<file path="src/rtl/piso_serializer.sv">
// Parallel-in, serial-out serializer.
// Takes a WIDTH-bit word through a valid/ready handshake and shifts it out
// MSB first, one bit per clock, flagged by bit_valid. After each word the
// block idles for GAP_CYCLES cycles. With GAP_CYCLES=0, a new word can be
// accepted in the last bit cycle, so consecutive words stream with no bubble.
module piso_serializer #(
  parameter int WIDTH      = 8,
  parameter int GAP_CYCLES = 1   // legal range 0..15
) (
  input  logic             clk,
  input  logic             reset,      // asynchronous, active low
  input  logic [WIDTH-1:0] din,
  input  logic             din_valid,
  output logic             din_ready,
  output logic             serial_out,
  output logic             bit_valid,
  output logic             word_done,
  output logic             busy
);

  localparam int               CNT_W    = (WIDTH > 1) ? $clog2(WIDTH) : 1;
  localparam logic [CNT_W-1:0] LAST_BIT = CNT_W'(WIDTH - 1);
  localparam logic [3:0]       GAP_LOAD = 4'((GAP_CYCLES > 0) ? GAP_CYCLES - 1 : 0);
  localparam bit               NO_GAP   = (GAP_CYCLES == 0);

  localparam logic [1:0] ST_IDLE  = 2'd0;
  localparam logic [1:0] ST_SHIFT = 2'd1;
  localparam logic [1:0] ST_GAP   = 2'd2;

  logic [1:0]       r_state;
  logic [WIDTH-1:0] r_shift;     // MSB is the bit currently on serial_out
  logic [CNT_W-1:0] r_bit_cnt;   // index k of the current bit cycle
  logic [3:0]       r_gap_cnt;   // remaining gap cycles minus one

  logic w_last_bit;
  logic w_ready;
  logic w_accept;

  assign w_last_bit = (r_state == ST_SHIFT) && (r_bit_cnt == LAST_BIT);

  // Ready only outside reset: in IDLE, or in the last bit cycle when words
  // may follow each other without a gap.
  assign w_ready  = reset && ((r_state == ST_IDLE) || (w_last_bit && NO_GAP));
  assign w_accept = din_valid && w_ready;

  // Serial_out comes straight from the shift register flop. Once a word has
  // been shifted out completely the register holds zero, so the line idles
  // low without extra gating.
  assign serial_out = r_shift[WIDTH-1];
  assign bit_valid  = (r_state == ST_SHIFT);
  assign word_done  = w_last_bit;
  assign busy       = (r_state != ST_IDLE);
  assign din_ready  = w_ready;

  // State, shift register and counters; reset drops any partial word.
  always_ff @(posedge clk or negedge reset) begin
    if (!reset) begin
      // NOTE: sequential state uses non-blocking assignments so every flop
      // samples pre-edge values, independent of statement order.
      r_state   <= ST_IDLE;
      r_shift   <= '0;
      r_bit_cnt <= '0;
      r_gap_cnt <= '0;
    end else begin
      case (r_state)
        ST_IDLE: begin
          if (w_accept) begin
            r_shift   <= din;
            r_bit_cnt <= '0;
            r_state   <= ST_SHIFT;
          end
        end

        ST_SHIFT: begin
          if (w_accept) begin
            // Only reachable in the last bit cycle with no gap: chain the next word.
            r_shift   <= din;
            r_bit_cnt <= '0;
          end else begin
            r_shift <= r_shift << 1;
            if (w_last_bit) begin
              if (NO_GAP) begin
                r_state <= ST_IDLE;
              end else begin
                r_state   <= ST_GAP;
                r_gap_cnt <= GAP_LOAD;
              end
            end else begin
              r_bit_cnt <= r_bit_cnt + CNT_W'(1);
            end
          end
        end

        ST_GAP: begin
          if (r_gap_cnt == 4'd0) begin
            r_state <= ST_IDLE;
          end else begin
            r_gap_cnt <= r_gap_cnt - 4'd1;
          end
        end

        default: r_state <= ST_IDLE;
      endcase
    end
  end

endmodule

</file>
<file path="config.mk">
export PLATFORM = asap7
export DESIGN_NAME = piso_serializer
export DESIGN_NICKNAME = d
export VERILOG_FILES = /design/src/rtl/piso_serializer.sv
export SDC_FILE = /design/constraint.sdc
export NUM_CORES = 1
export LEC_CHECK = 0
export ABC_CLOCK_PERIOD_IN_PS = 170
export CELL_PAD_IN_SITES_DETAIL_PLACEMENT = 1
export CELL_PAD_IN_SITES_GLOBAL_PLACEMENT = 2
export CORE_ASPECT_RATIO = 0.5
export CORE_MARGIN = 2.5
export CORE_UTILIZATION = 41
export CORNER = BC
export CTS_CLUSTER_SIZE = 12
export DETAILED_ROUTE_END_ITERATION = 8
export DONT_BUFFER_PORTS = 1
export PLACE_DENSITY_LB_ADDON = 0.1
export SLEW_MARGIN = 20
export SYNTH_ARGS = -nofsm -noshare
export SYNTH_HDL_FRONTEND = slang
export SYNTH_SLANG_ARGS = --single-unit
export TNS_END_PERCENT = 30
</file>
<file path="constraint.sdc">
# times in ps, capacitances in fF
create_clock -name clk -period 170 [get_ports clk]
set_clock_uncertainty 10 [all_clocks]
set_input_delay 8.5 -clock clk [delete_from_list [all_inputs] [get_ports clk]]
set_output_delay 8.5 -clock clk [all_outputs]
set_load 2 [all_outputs]
</file>
Yosys cells after proc, flatten, opt, wreduce, memory -nomap -nowiden. Cells that the tools add are included.

Bits in registers: 17. Input port bits: 11. Output and inout bits: 5. Logic and storage cells: 43.

Add/subtract/negate cells: 2. Equality and inequality tests: 9. Mux-type cells: 16. Reductions and logical operators: 12.

Operators with widths (number): two-way mux 8 bit (2); case mux 8 bit (2 select lines) (1); two-way mux 4 bit (3); two-way mux 3 bit (3); two-way mux 2 bit (4); != test 2 bit (second input constant) (4); case mux 4 bit (2 select lines) (1); AND reduction 4 bit (2); case mux 2 bit (3 select lines) (1); case mux 3 bit (2 select lines) (1); nonzero test 2 bit (3); logical NOT 4 bit (1); subtractor 4 x 1 -> 4 bit (second input constant) (1); adder 3 x 1 -> 3 bit (second input constant) (1); equality test 3 bit (second input constant) (1); logical AND 1 bit (3); != test 3 x 2 -> 1 bit (second input constant) (1); AND reduction 3 bit (1); equality test 2 x 1 -> 1 bit (second input constant) (1); equality test 2 bit (second input constant) (1); logical NOT 2 bit (1); != test 2 x 1 -> 1 bit (second input constant) (1); AND reduction 2 bit (1).

Logic depth before layout (Yosys ltp). Gate-level depths: netlist of the first run.

Depth in word-level cells: 5. Gate-level depth with buffers: 5.

Worst setup path before layout of the first run. Ideal clock, no wire load.

Kind: flip-flop to flip-flop. Start: register r_state[0]. End: register r_bit_cnt[0]. Data arrival time: 145.4 ps. Required time: 154.6 ps. Setup slack: 9.3 ps. Cell stages (with the launch flop): 6. Clock period less this slack: 160.7 ps. Cells stage by stage: DFFASRHQNx1 AND3x1 BUFx6f NAND2x2 OA211x2 AO21x2.

Word-level cells in the longest chain between the ends: 5. Elaborated cells between the ends (all ways): 11.

Ends and longest elaborated chain: from (decl) (RTL line 30) `logic [1:0] r_state;`; from (signal assigned) (RTL line 60) `r_state <= ST_IDLE;`; from (signal assigned) (RTL line 70) `r_state <= ST_SHIFT;`; from (signal assigned) (RTL line 83) `r_state <= ST_IDLE;`; logical NOT 2 bit (*) (RTL line 43) `assign w_ready = reset && ((r_state == ST_IDLE) || (w_last_bit && NO_GAP));`; logical AND 1 bit (*) (RTL line 43); net din_ready (RTL line 14) `output logic din_ready,`; logical AND 1 bit (*) (RTL line 44) `assign w_accept = din_valid && w_ready;`; != test 3 x 2 -> 1 bit (no line) (tied with other cells); AND reduction 3 bit (no line) or case mux 3 bit (2 select lines) (tied branches); to (signal assigned) (RTL line 89) `r_bit_cnt <= r_bit_cnt + CNT_W'(1);`; to (decl) (RTL line 32) `logic [CNT_W-1:0] r_bit_cnt;`.

Mark *: on every way through the listed nets, which the timed path passes. The rest lies on a longest branch. A chain may end at the register's enable or synchronous reset.

Worst setup path in the final report of the first run.
Start: register r_state[1]. End: output port word_done.

Word-level cells in the longest chain between the ends: 2.

Ends and longest elaborated chain: equality test 2 x 1 -> 1 bit (RTL line 39) `assign w_last_bit = (r_state == ST_SHIFT) && (r_bit_cnt == LAST_BIT);`; logical AND 1 bit (RTL line 39); to (decl) (RTL line 17) `output logic word_done,`.

Every way passes these cells.

==> results.cfg, run 1 <==
[critical_path]
crit_fanout = 4
cp_slowest_cell = DFFASRHQNx1
max_stage_delay_ps = 57
cp_top_family = flip-flops
critPathKind = flop to primary output
cp_cell_sequence = INVx1, OR5x1, INVx2
cp.required_ps = 152
worst-path-buf-inv = 2
cp-end-kind = primary output
critPathArrivalTime_ps = 150
cp-start-kind = flop

[cells_and_area]
num-nets-final = 161
final_cell_mix = BUFx2 (36), DFFASRHQNx1 (17), TIEHIx1 (17)
area_growth_pct = 39.4
n_antenna_cell = 0
stdcell_area_um2 = 18.3
post-route-util = 0.611
layout_commonest_cell = BUFx2
layout-drive-gt1-share = 0.430

[detailed_routing]
dr.pass1.iters = 3
vias = 1025
antenna_left = 0
drt-initial-drc-count = 49
avgViaCountPerCell = 5.79
wl_per_cell_um = 1.84
wl_um = 326
wl_m2_um = 111
drc_errors = 0
m3_length_um = 174
m4_length_um = 21

[place]
gp_congestion = 0.540
io_buffers = 0
dpl-instance-area_um2 = 15.2
dp_hpwl_um = 220

[synth]
yosysSeqAreaShare = 0.490
ys_warn_count = 1
syn_avg_cell_area_um2 = 0.153
synthCells = 86
synth-seq-cells = 17
synth.distinct_cells = 25
syn_area_um2 = 13.2

[cts]
insertion_delay_ps = 33
clock_sinks = 17
cts_max_level = 1
cts_buffer_depth = 2
clkTransAtPathRegs_ps = 23
cts_buffers = 3
cts_tree = built
root_buffer = BUFx2

[floorplan]
start_util = 0.438
dieArea_um2 = 117
num_io_pins = 16
die_x_um = 13.0
die_h_um = 9.01
core_area_um2 = 30.0
rows = 14

[global_route]
grt_max_degree = 18
grt_pass1_vias = 1058
overflow = 0
grt_usage = 0.0348
grt_pass1_wl_um = 511

[sta]
fmax_mhz = 5950
slew_viol_final = 0
period_share = 0.989
setup_violations = 0
hold_viol_final = 0
worst_pin_slew_ps = 56.7
min_period_ps = 168
max_slew_margin = 0.823
rsz0062_at_grt = yes

[pwr]
peakVddDrop_mv = 6.85
leakage_nw = 8.57
power_density_nw_per_um2 = 39700

[run]
drv_cap = 0

[run_status]
outcome = finished, final reports clean

[min_path]
holdCritPathClass = primary input to flop
==> cell usage after synthesis <==
master       count  area [um^2]
OAI22x1          1        0.146
INVx1           17        0.744
OA211x2          2        0.233
AND2x4           1        0.146
AO21x1           4        0.350
TIEHIx1          1       0.0437
AOI221x1         7         1.43
AO21x2           1        0.102
AOI21x1          1        0.117
OR2x2            2        0.175
OAI21x1          5        0.583
OR3x1            2        0.175
AND3x1           9        0.787
XNOR2x2          1        0.160
OR5x1            1        0.117
AOI22x1          1        0.146
AND2x2           1       0.0875
NOR2x1           1       0.0875
BUFx6f           1        0.146
BUFx2            2        0.146
OR4x1            1        0.102
NAND2x1          5        0.437
DFFASRHQNx1     17         6.44
NAND2x2          1        0.146
OA21x2           1        0.102
==> area by class of cell <==
class	instances	area, um^2
Inverter	17	0.773
Tap cell	28	0.816
Sequential cell	17	6.44
Tie cell	17	0.744
Clock buffer	4	0.292
Timing Repair Buffer	46	3.56
Fill cell	234	11.7
Multi-Input combinational cell	48	5.70
==> what timing repair did <==
action	CTS	global route
endpoints found under the setup margin	2	12
pin swaps	2	2
resized for setup	4	1
setup buffers	4	2
endpoints found under the hold margin	28	0
hold buffers	32	0
==> sequential cells by signal, indices dropped and copies added (netlist names) <==
name       flops
r_gap_cnt      4
r_shift        8
r_state        2
r_bit_cnt      3
==> layer usage <==
layer / GRT usage / share of wire
M2: 0.0660 / 0.34
M3: 0.0754 / 0.53
M4: 0.0154 / 0.064
M5: 0.0119 / 0.058
M6: 0 / 0
M7: 0 / 0
==> path summary, 6_finish.rpt <==
path | from | endpoint | slack [ps] | cells after the start
max | r_state[1]$_DFFE_PN0P_ | word_done | 2 | 3
min | din[3] | r_shift[3]$_DFFE_PN0P_ | 0.1 | 5
max reg2reg | r_state[1]$_DFFE_PN0P_ | r_bit_cnt[0]$_DFFE_PN0P_ | 4 | 4
min reg2reg | r_gap_cnt[1]$_DFFE_PN0P_ | r_gap_cnt[1]$_DFFE_PN0P_ | 30 | 1
max in group asynchronous | reset | r_bit_cnt[2]$_DFFE_PN0P_ | 131 | 4
min in group asynchronous | reset | r_shift[7]$_DFFE_PN0P_ | 2 | 4
==> power by group <==
part           internal (mW)  leakage (nW)  switching, mW
sequential             0.215          1.92         0.0423
clock                 0.0315         0.174         0.0474
combinational          0.196          6.47          0.195
==> tightest hold or removal path, cell delays in order <==
cell      delay [ps]
BUFx2             10
BUFx2             12
INVx1              5
BUFx2             12
AOI221x1          10
==> kinds of logic after synthesis <==
logic type | after synthesis | share of synthesized area
buf+inv | 20 | 0.0787
compound gates | 23 | 0.244
xor+xnor | 1 | 0.0122
simple gates | 24 | 0.172
flops | 17 | 0.490
other cells | 1 | 0.00333
==> metrics by stage <==
step | total power [mW] | setup slack [ps] | instances | setup TNS (ps) | hold WS [ps]
after floorplan | 0.514 | 9.29 | 102 | 0 | -18.4
after global placement | 0.584 | 9.71 | 136 | 0 | -17.8
after detailed placement | 0.594 | 6.54 | 136 | 0 | -17.8
after CTS | 0.724 | -1.94 | 176 | -1.94 | 0.114
after global routing | 0.750 | -2.41 | 177 | -3.07 | 1.97
final | 0.727 | 1.79 | 177 | 0 | 0.131
Power figures use the tool's default switching activity.
==> run 2: changes to the inputs <==
Settings changed: CELL_PAD_IN_SITES_DETAIL_PLACEMENT 1 to unset, CELL_PAD_IN_SITES_GLOBAL_PLACEMENT 2 to unset, CORE_ASPECT_RATIO 0.5 to unset, CORE_UTILIZATION 41 to 45, PLACE_DENSITY_LB_ADDON 0.1 to unset, REMOVE_ABC_BUFFERS set to 1.
==> results.cfg, run 2 (synthesis gave the netlist of run 1 again) <==
[critical_path]
cp.required_ps = 191
critPathArrivalTime_ps = 186
crit_fanout = 10
r2r_slack_ps = 5
reg2reg_from = r_state[1]$_DFFE_PN0P_
critPathKind = flop to flop
r2r-end = r_bit_cnt[0]$_DFFE_PN0P_
cp-start-kind = flop
cp-end-kind = flop
worstSetupStartpoint = r_state[1]$_DFFE_PN0P_
r2r_cells = 5

[global_route]
grt_usage = 0.0311
grt_pass1_vias = 928
overflow = 0
grt_max_degree = 18
grt_pass1_wl_um = 437

[cts]
insertion_delay_ps = 33
clkTransAtPathRegs_ps = 22
root_buffer = BUFx2
cts_buffers = 3
clock_sinks = 17
cts_max_level = 1
cts_tree = built
cts_buffer_depth = 2

[floorplan]
dieArea_um2 = 108
die_h_um = 10.4
die_x_um = 10.4
start_util = 0.480
core_area_um2 = 27.4
num_io_pins = 16
rows = 19

[sta]
period_share = 0.974
min_period_ps = 165
fin_ws_ps = 4.50
setup_violations = 0
slew_viol_final = 0
max_slew_margin = 0.830
whs_ps = 0.266
rsz0062_at_grt = no
fmax_mhz = 6040
worst_pin_slew_ps = 54.4
hold_viol_final = 0

[run]
drv_cap = 0

[detailed_routing]
antenna_left = 0
wl_um = 270
vias = 1015
avgViaCountPerCell = 5.52
wl_per_cell_um = 1.47
drt-initial-drc-count = 44
dr.pass1.iters = 3
drc_errors = 0

[min_path]
min_from = din[6]
hold_depth = 5
holdCritPathClass = primary input to flop
hold_end = r_shift[6]$_DFFE_PN0P_

[cells_and_area]
top_register = r_shift
fillers = 152
layout-drive-gt1-share = 0.404
seqCellArea_um2 = 6.44
n_antenna_cell = 0
stdcell_area_um2 = 18.3
layout_commonest_cell = BUFx2
largest_register_ffs = 8
area_growth_pct = 39.5
top_regs = r_shift x8, r_gap_cnt x4, r_bit_cnt x3
num-nets-final = 158
stdcell_count = 184
post-route-util = 0.669
multiInputGateArea_um2 = 5.64
final_cell_mix = BUFx2 (36), DFFASRHQNx1 (17), TIEHIx1 (17)

[place]
io_buffers = 0
dp_hpwl_um = 192
dpl-instance-area_um2 = 15.3
place_inst = 144
gp_congestion = 0.469
pre_cts_ws_ps = 6.15

[pwr]
leakage_nw = 8.42
power_density_nw_per_um2 = 37700
peakVddDrop_mv = 17.4

[run_status]
outcome = finished, final reports clean
[run 2: changes by cell type in the layout (fill, tap and decap cells not counted), sizes merged]
cell  delta
BUF      -3
[run 2: routing by layer]
metal  share of wire  GRT usage  wire length [um]
M7                 0          0                 0
M6                 0          0                 0
M5             0.056     0.0144                15
M4             0.085     0.0135                23
M3              0.47     0.0566               128
M2              0.38     0.0678               102
[run 2: repair_timing]
action / in CTS / in global routing
gates resized for setup: 0 / 4
setup buffers: 3 / 1
setup endpoints to repair: 1 / 10
hold buffers: 33 / 0
hold endpoints to repair: 28 / 0
pin swaps: 1 / 1
[run 2: layout make-up]
type                            count  area share
Sequential cell                    17       0.351
Multi-Input combinational cell     48       0.308
Timing Repair Buffer               43       0.183
Tap cell                           38      0.0604
Inverter                           17      0.0413
Tie cell                           17      0.0405
Clock buffer                        4      0.0159
[run 2: worst max path at each step]
stage                                           to  depth (start not counted)
after floorplan           r_bit_cnt[1]$_DFFE_PN0P_                          5
after global placement    r_bit_cnt[0]$_DFFE_PN0P_                          4
after CTS                                word_done                          3
after global routing                     word_done                          3
after detailed placement  r_bit_cnt[0]$_DFFE_PN0P_                          4
final                     r_bit_cnt[0]$_DFFE_PN0P_                          5
[run 2: report_power, final]
part / total (mW) / switching (mW) / internal [mW]
Clock: 0.0785 / 0.0470 / 0.0315
Combinational: 0.363 / 0.186 / 0.176
Sequential: 0.251 / 0.0358 / 0.215
Total: 0.692 / 0.269 / 0.423
[run 2: worst max-delay path, stage by stage (launching register included)]
cell and delay [ps]:
DFFASRHQNx1 45, BUFx3 17, AND3x2 26, NAND2x2 15, OA211x2 31, AO21x2 18
[run 2: stage by stage]
step	total power, mW	setup TNS (ps)
detailed placement	0.575	0
global placement	0.569	0
finish	0.692	0
global route	0.716	0
CTS	0.684	0
floorplan	0.496	-41.2
==> run 3: changes to the inputs <==
Settings changed: CORE_MARGIN 2.5 to unset.
==> results.cfg, run 3 (synthesis gave the netlist of run 1 again) <==
[cts]
clkTransAtPathRegs_ps = 21
cts_buffer_depth = 2
cts_tree = built
cts_buffers = 3
insertion_delay_ps = 32
cts_max_level = 1
clock_sinks = 17
root_buffer = BUFx2

[critical_path]
cp_top_family = buffers and inverters
max_stage_delay_ps = 48
critPathArrivalTime_ps = 146
critPathKind = flop to primary output
cp_cell_sequence = INVx1, NAND2x1, INVx2, BUFx6f, BUFx3
crit_fanout = 5
cp-start-kind = flop
cp-end-kind = primary output
cp_slowest_cell = DFFASRHQNx1
worst-path-buf-inv = 4
cp.required_ps = 152

[pwr]
peakVddDrop_mv = 20.7
leakage_nw = 8.55
power_mw = 0.767
power_density_nw_per_um2 = 41400

[detailed_routing]
dr.pass1.iters = 3
drt-initial-drc-count = 16
wl_per_cell_um = 1.34
avgViaCountPerCell = 5.41
vias = 1006
drc_errors = 0
wl_um = 250
antenna_left = 0

[floorplan]
die_x_um = 7.41
start_util = 0.480
dieArea_um2 = 54.8
num_io_pins = 16
rows = 19
die_h_um = 7.41
core_area_um2 = 27.4

[run_status]
outcome = finished, final reports clean

[global_route]
grt_pass1_vias = 988
grt_usage = 0.0613
grt_pass1_wl_um = 408
overflow = 0
grt_max_degree = 18

[cells_and_area]
area_growth_pct = 40.9
top_register = r_shift
num-nets-final = 160
largest_register_ffs = 8
top_regs = r_shift x8, r_gap_cnt x4, r_bit_cnt x3
layout_commonest_cell = BUFx2
layout-drive-gt1-share = 0.412
n_antenna_cell = 0
final_cell_mix = BUFx2 (35), DFFASRHQNx1 (17), TIEHIx1 (17)

[sta]
setup_violations = 0
period_share = 0.966
min_period_ps = 164
worst_pin_slew_ps = 55.6
fmax_mhz = 6090
slew_viol_final = 0
finalSetupTns_ps = 0
fin_ws_ps = 5.80
max_slew_margin = 0.826
hold_viol_final = 0

[place]
gp_congestion = 0.492
dp_hpwl_um = 165
io_buffers = 0
pre_cts_ws_ps = 6.50

[min_path]
holdCritPathClass = primary input to flop

[run]
drv_cap = 0
## run 3: cell count changes in the layout (fill, tap and decap cells not counted), sizes merged
| cell | delta |
|---|---|
| BUF | +2 |
## run 3: worst reg2reg max path: cells and delay by family (launching register included)
| kind | cells | stage delay (ps) |
|---|---|---|
| and+or+nand+nor | 3 | 58 |
| DFF | 1 | 52 |
| AOI/OAI and AO/OA | 1 | 20 |
| buffers and inverters | 1 | 13 |
## run 3: per-stage QoR
step	hold slack, ps	std cells	area, um^2	utilization
2_1_floorplan	-18.4	99	13.6	-
3_3_place_gp	-18.0	145	15.4	0.562
3_5_place_dp	-18.0	145	15.4	0.562
4_1_cts	0.0136	181	18.1	0.660
5_1_grt	0.765	186	18.5	0.676
6_report	1.60	186	18.5	0.676
## run 3: final timing paths
kind	to	start	cells past startpoint	slack, ps
worst max-delay path	bit_valid	r_state[0]$_DFFE_PN0P_	5	6
worst min-delay path	r_shift[2]$_DFFE_PN0P_	din[2]	5	2
worst max register to register	r_shift[0]$_DFFE_PN0P_	r_state[1]$_DFFE_PN0P_	5	6
worst min register to register	r_gap_cnt[1]$_DFFE_PN0P_	r_gap_cnt[1]$_DFFE_PN0P_	1	30
max in group asynchronous	r_gap_cnt[2]$_DFFE_PN0P_	reset	4	131
min in group asynchronous	r_shift[5]$_DFFE_PN0P_	reset	4	4
## run 3: timing repair
action                     CTS  global route
hold buffers                30             1
resized for setup            1             1
pin swaps                    1             1
setup buffers                2             4
hold endpoints to repair    28             1
setup endpoints to repair    2            10
## run 3: layer usage
| layer | vias to the layer above | global-route usage | routed length [um] |
|---|---|---|---|
| M1 | 400 | - | - |
| M2 | 544 | 0.139 | 92 |
| M3 | 49 | 0.120 | 121 |
| M4 | 13 | 0.0160 | 21 |
| M5 | 0 | 0.0269 | 14 |
| M6 | 0 | 0 | 0 |
| M7 | - | 0 | 0 |
## run 3: area by class of cell
type | count | area (um^2)
timing repair buffer | 45 | 3.54
multi-input combinational | 48 | 5.64
tie | 17 | 0.744
sequential | 17 | 6.44
inverter | 17 | 0.758
tap | 38 | 1.11
clock buffer | 4 | 0.292
fill | 148 | 8.89
## run 3: report_power, final
part           total, mW  switching [mW]  internal (mW)  leakage (nW)
Sequential         0.253          0.0377          0.215          1.92
Clock             0.0767          0.0453         0.0314         0.174
Combinational      0.437           0.200          0.237          6.46
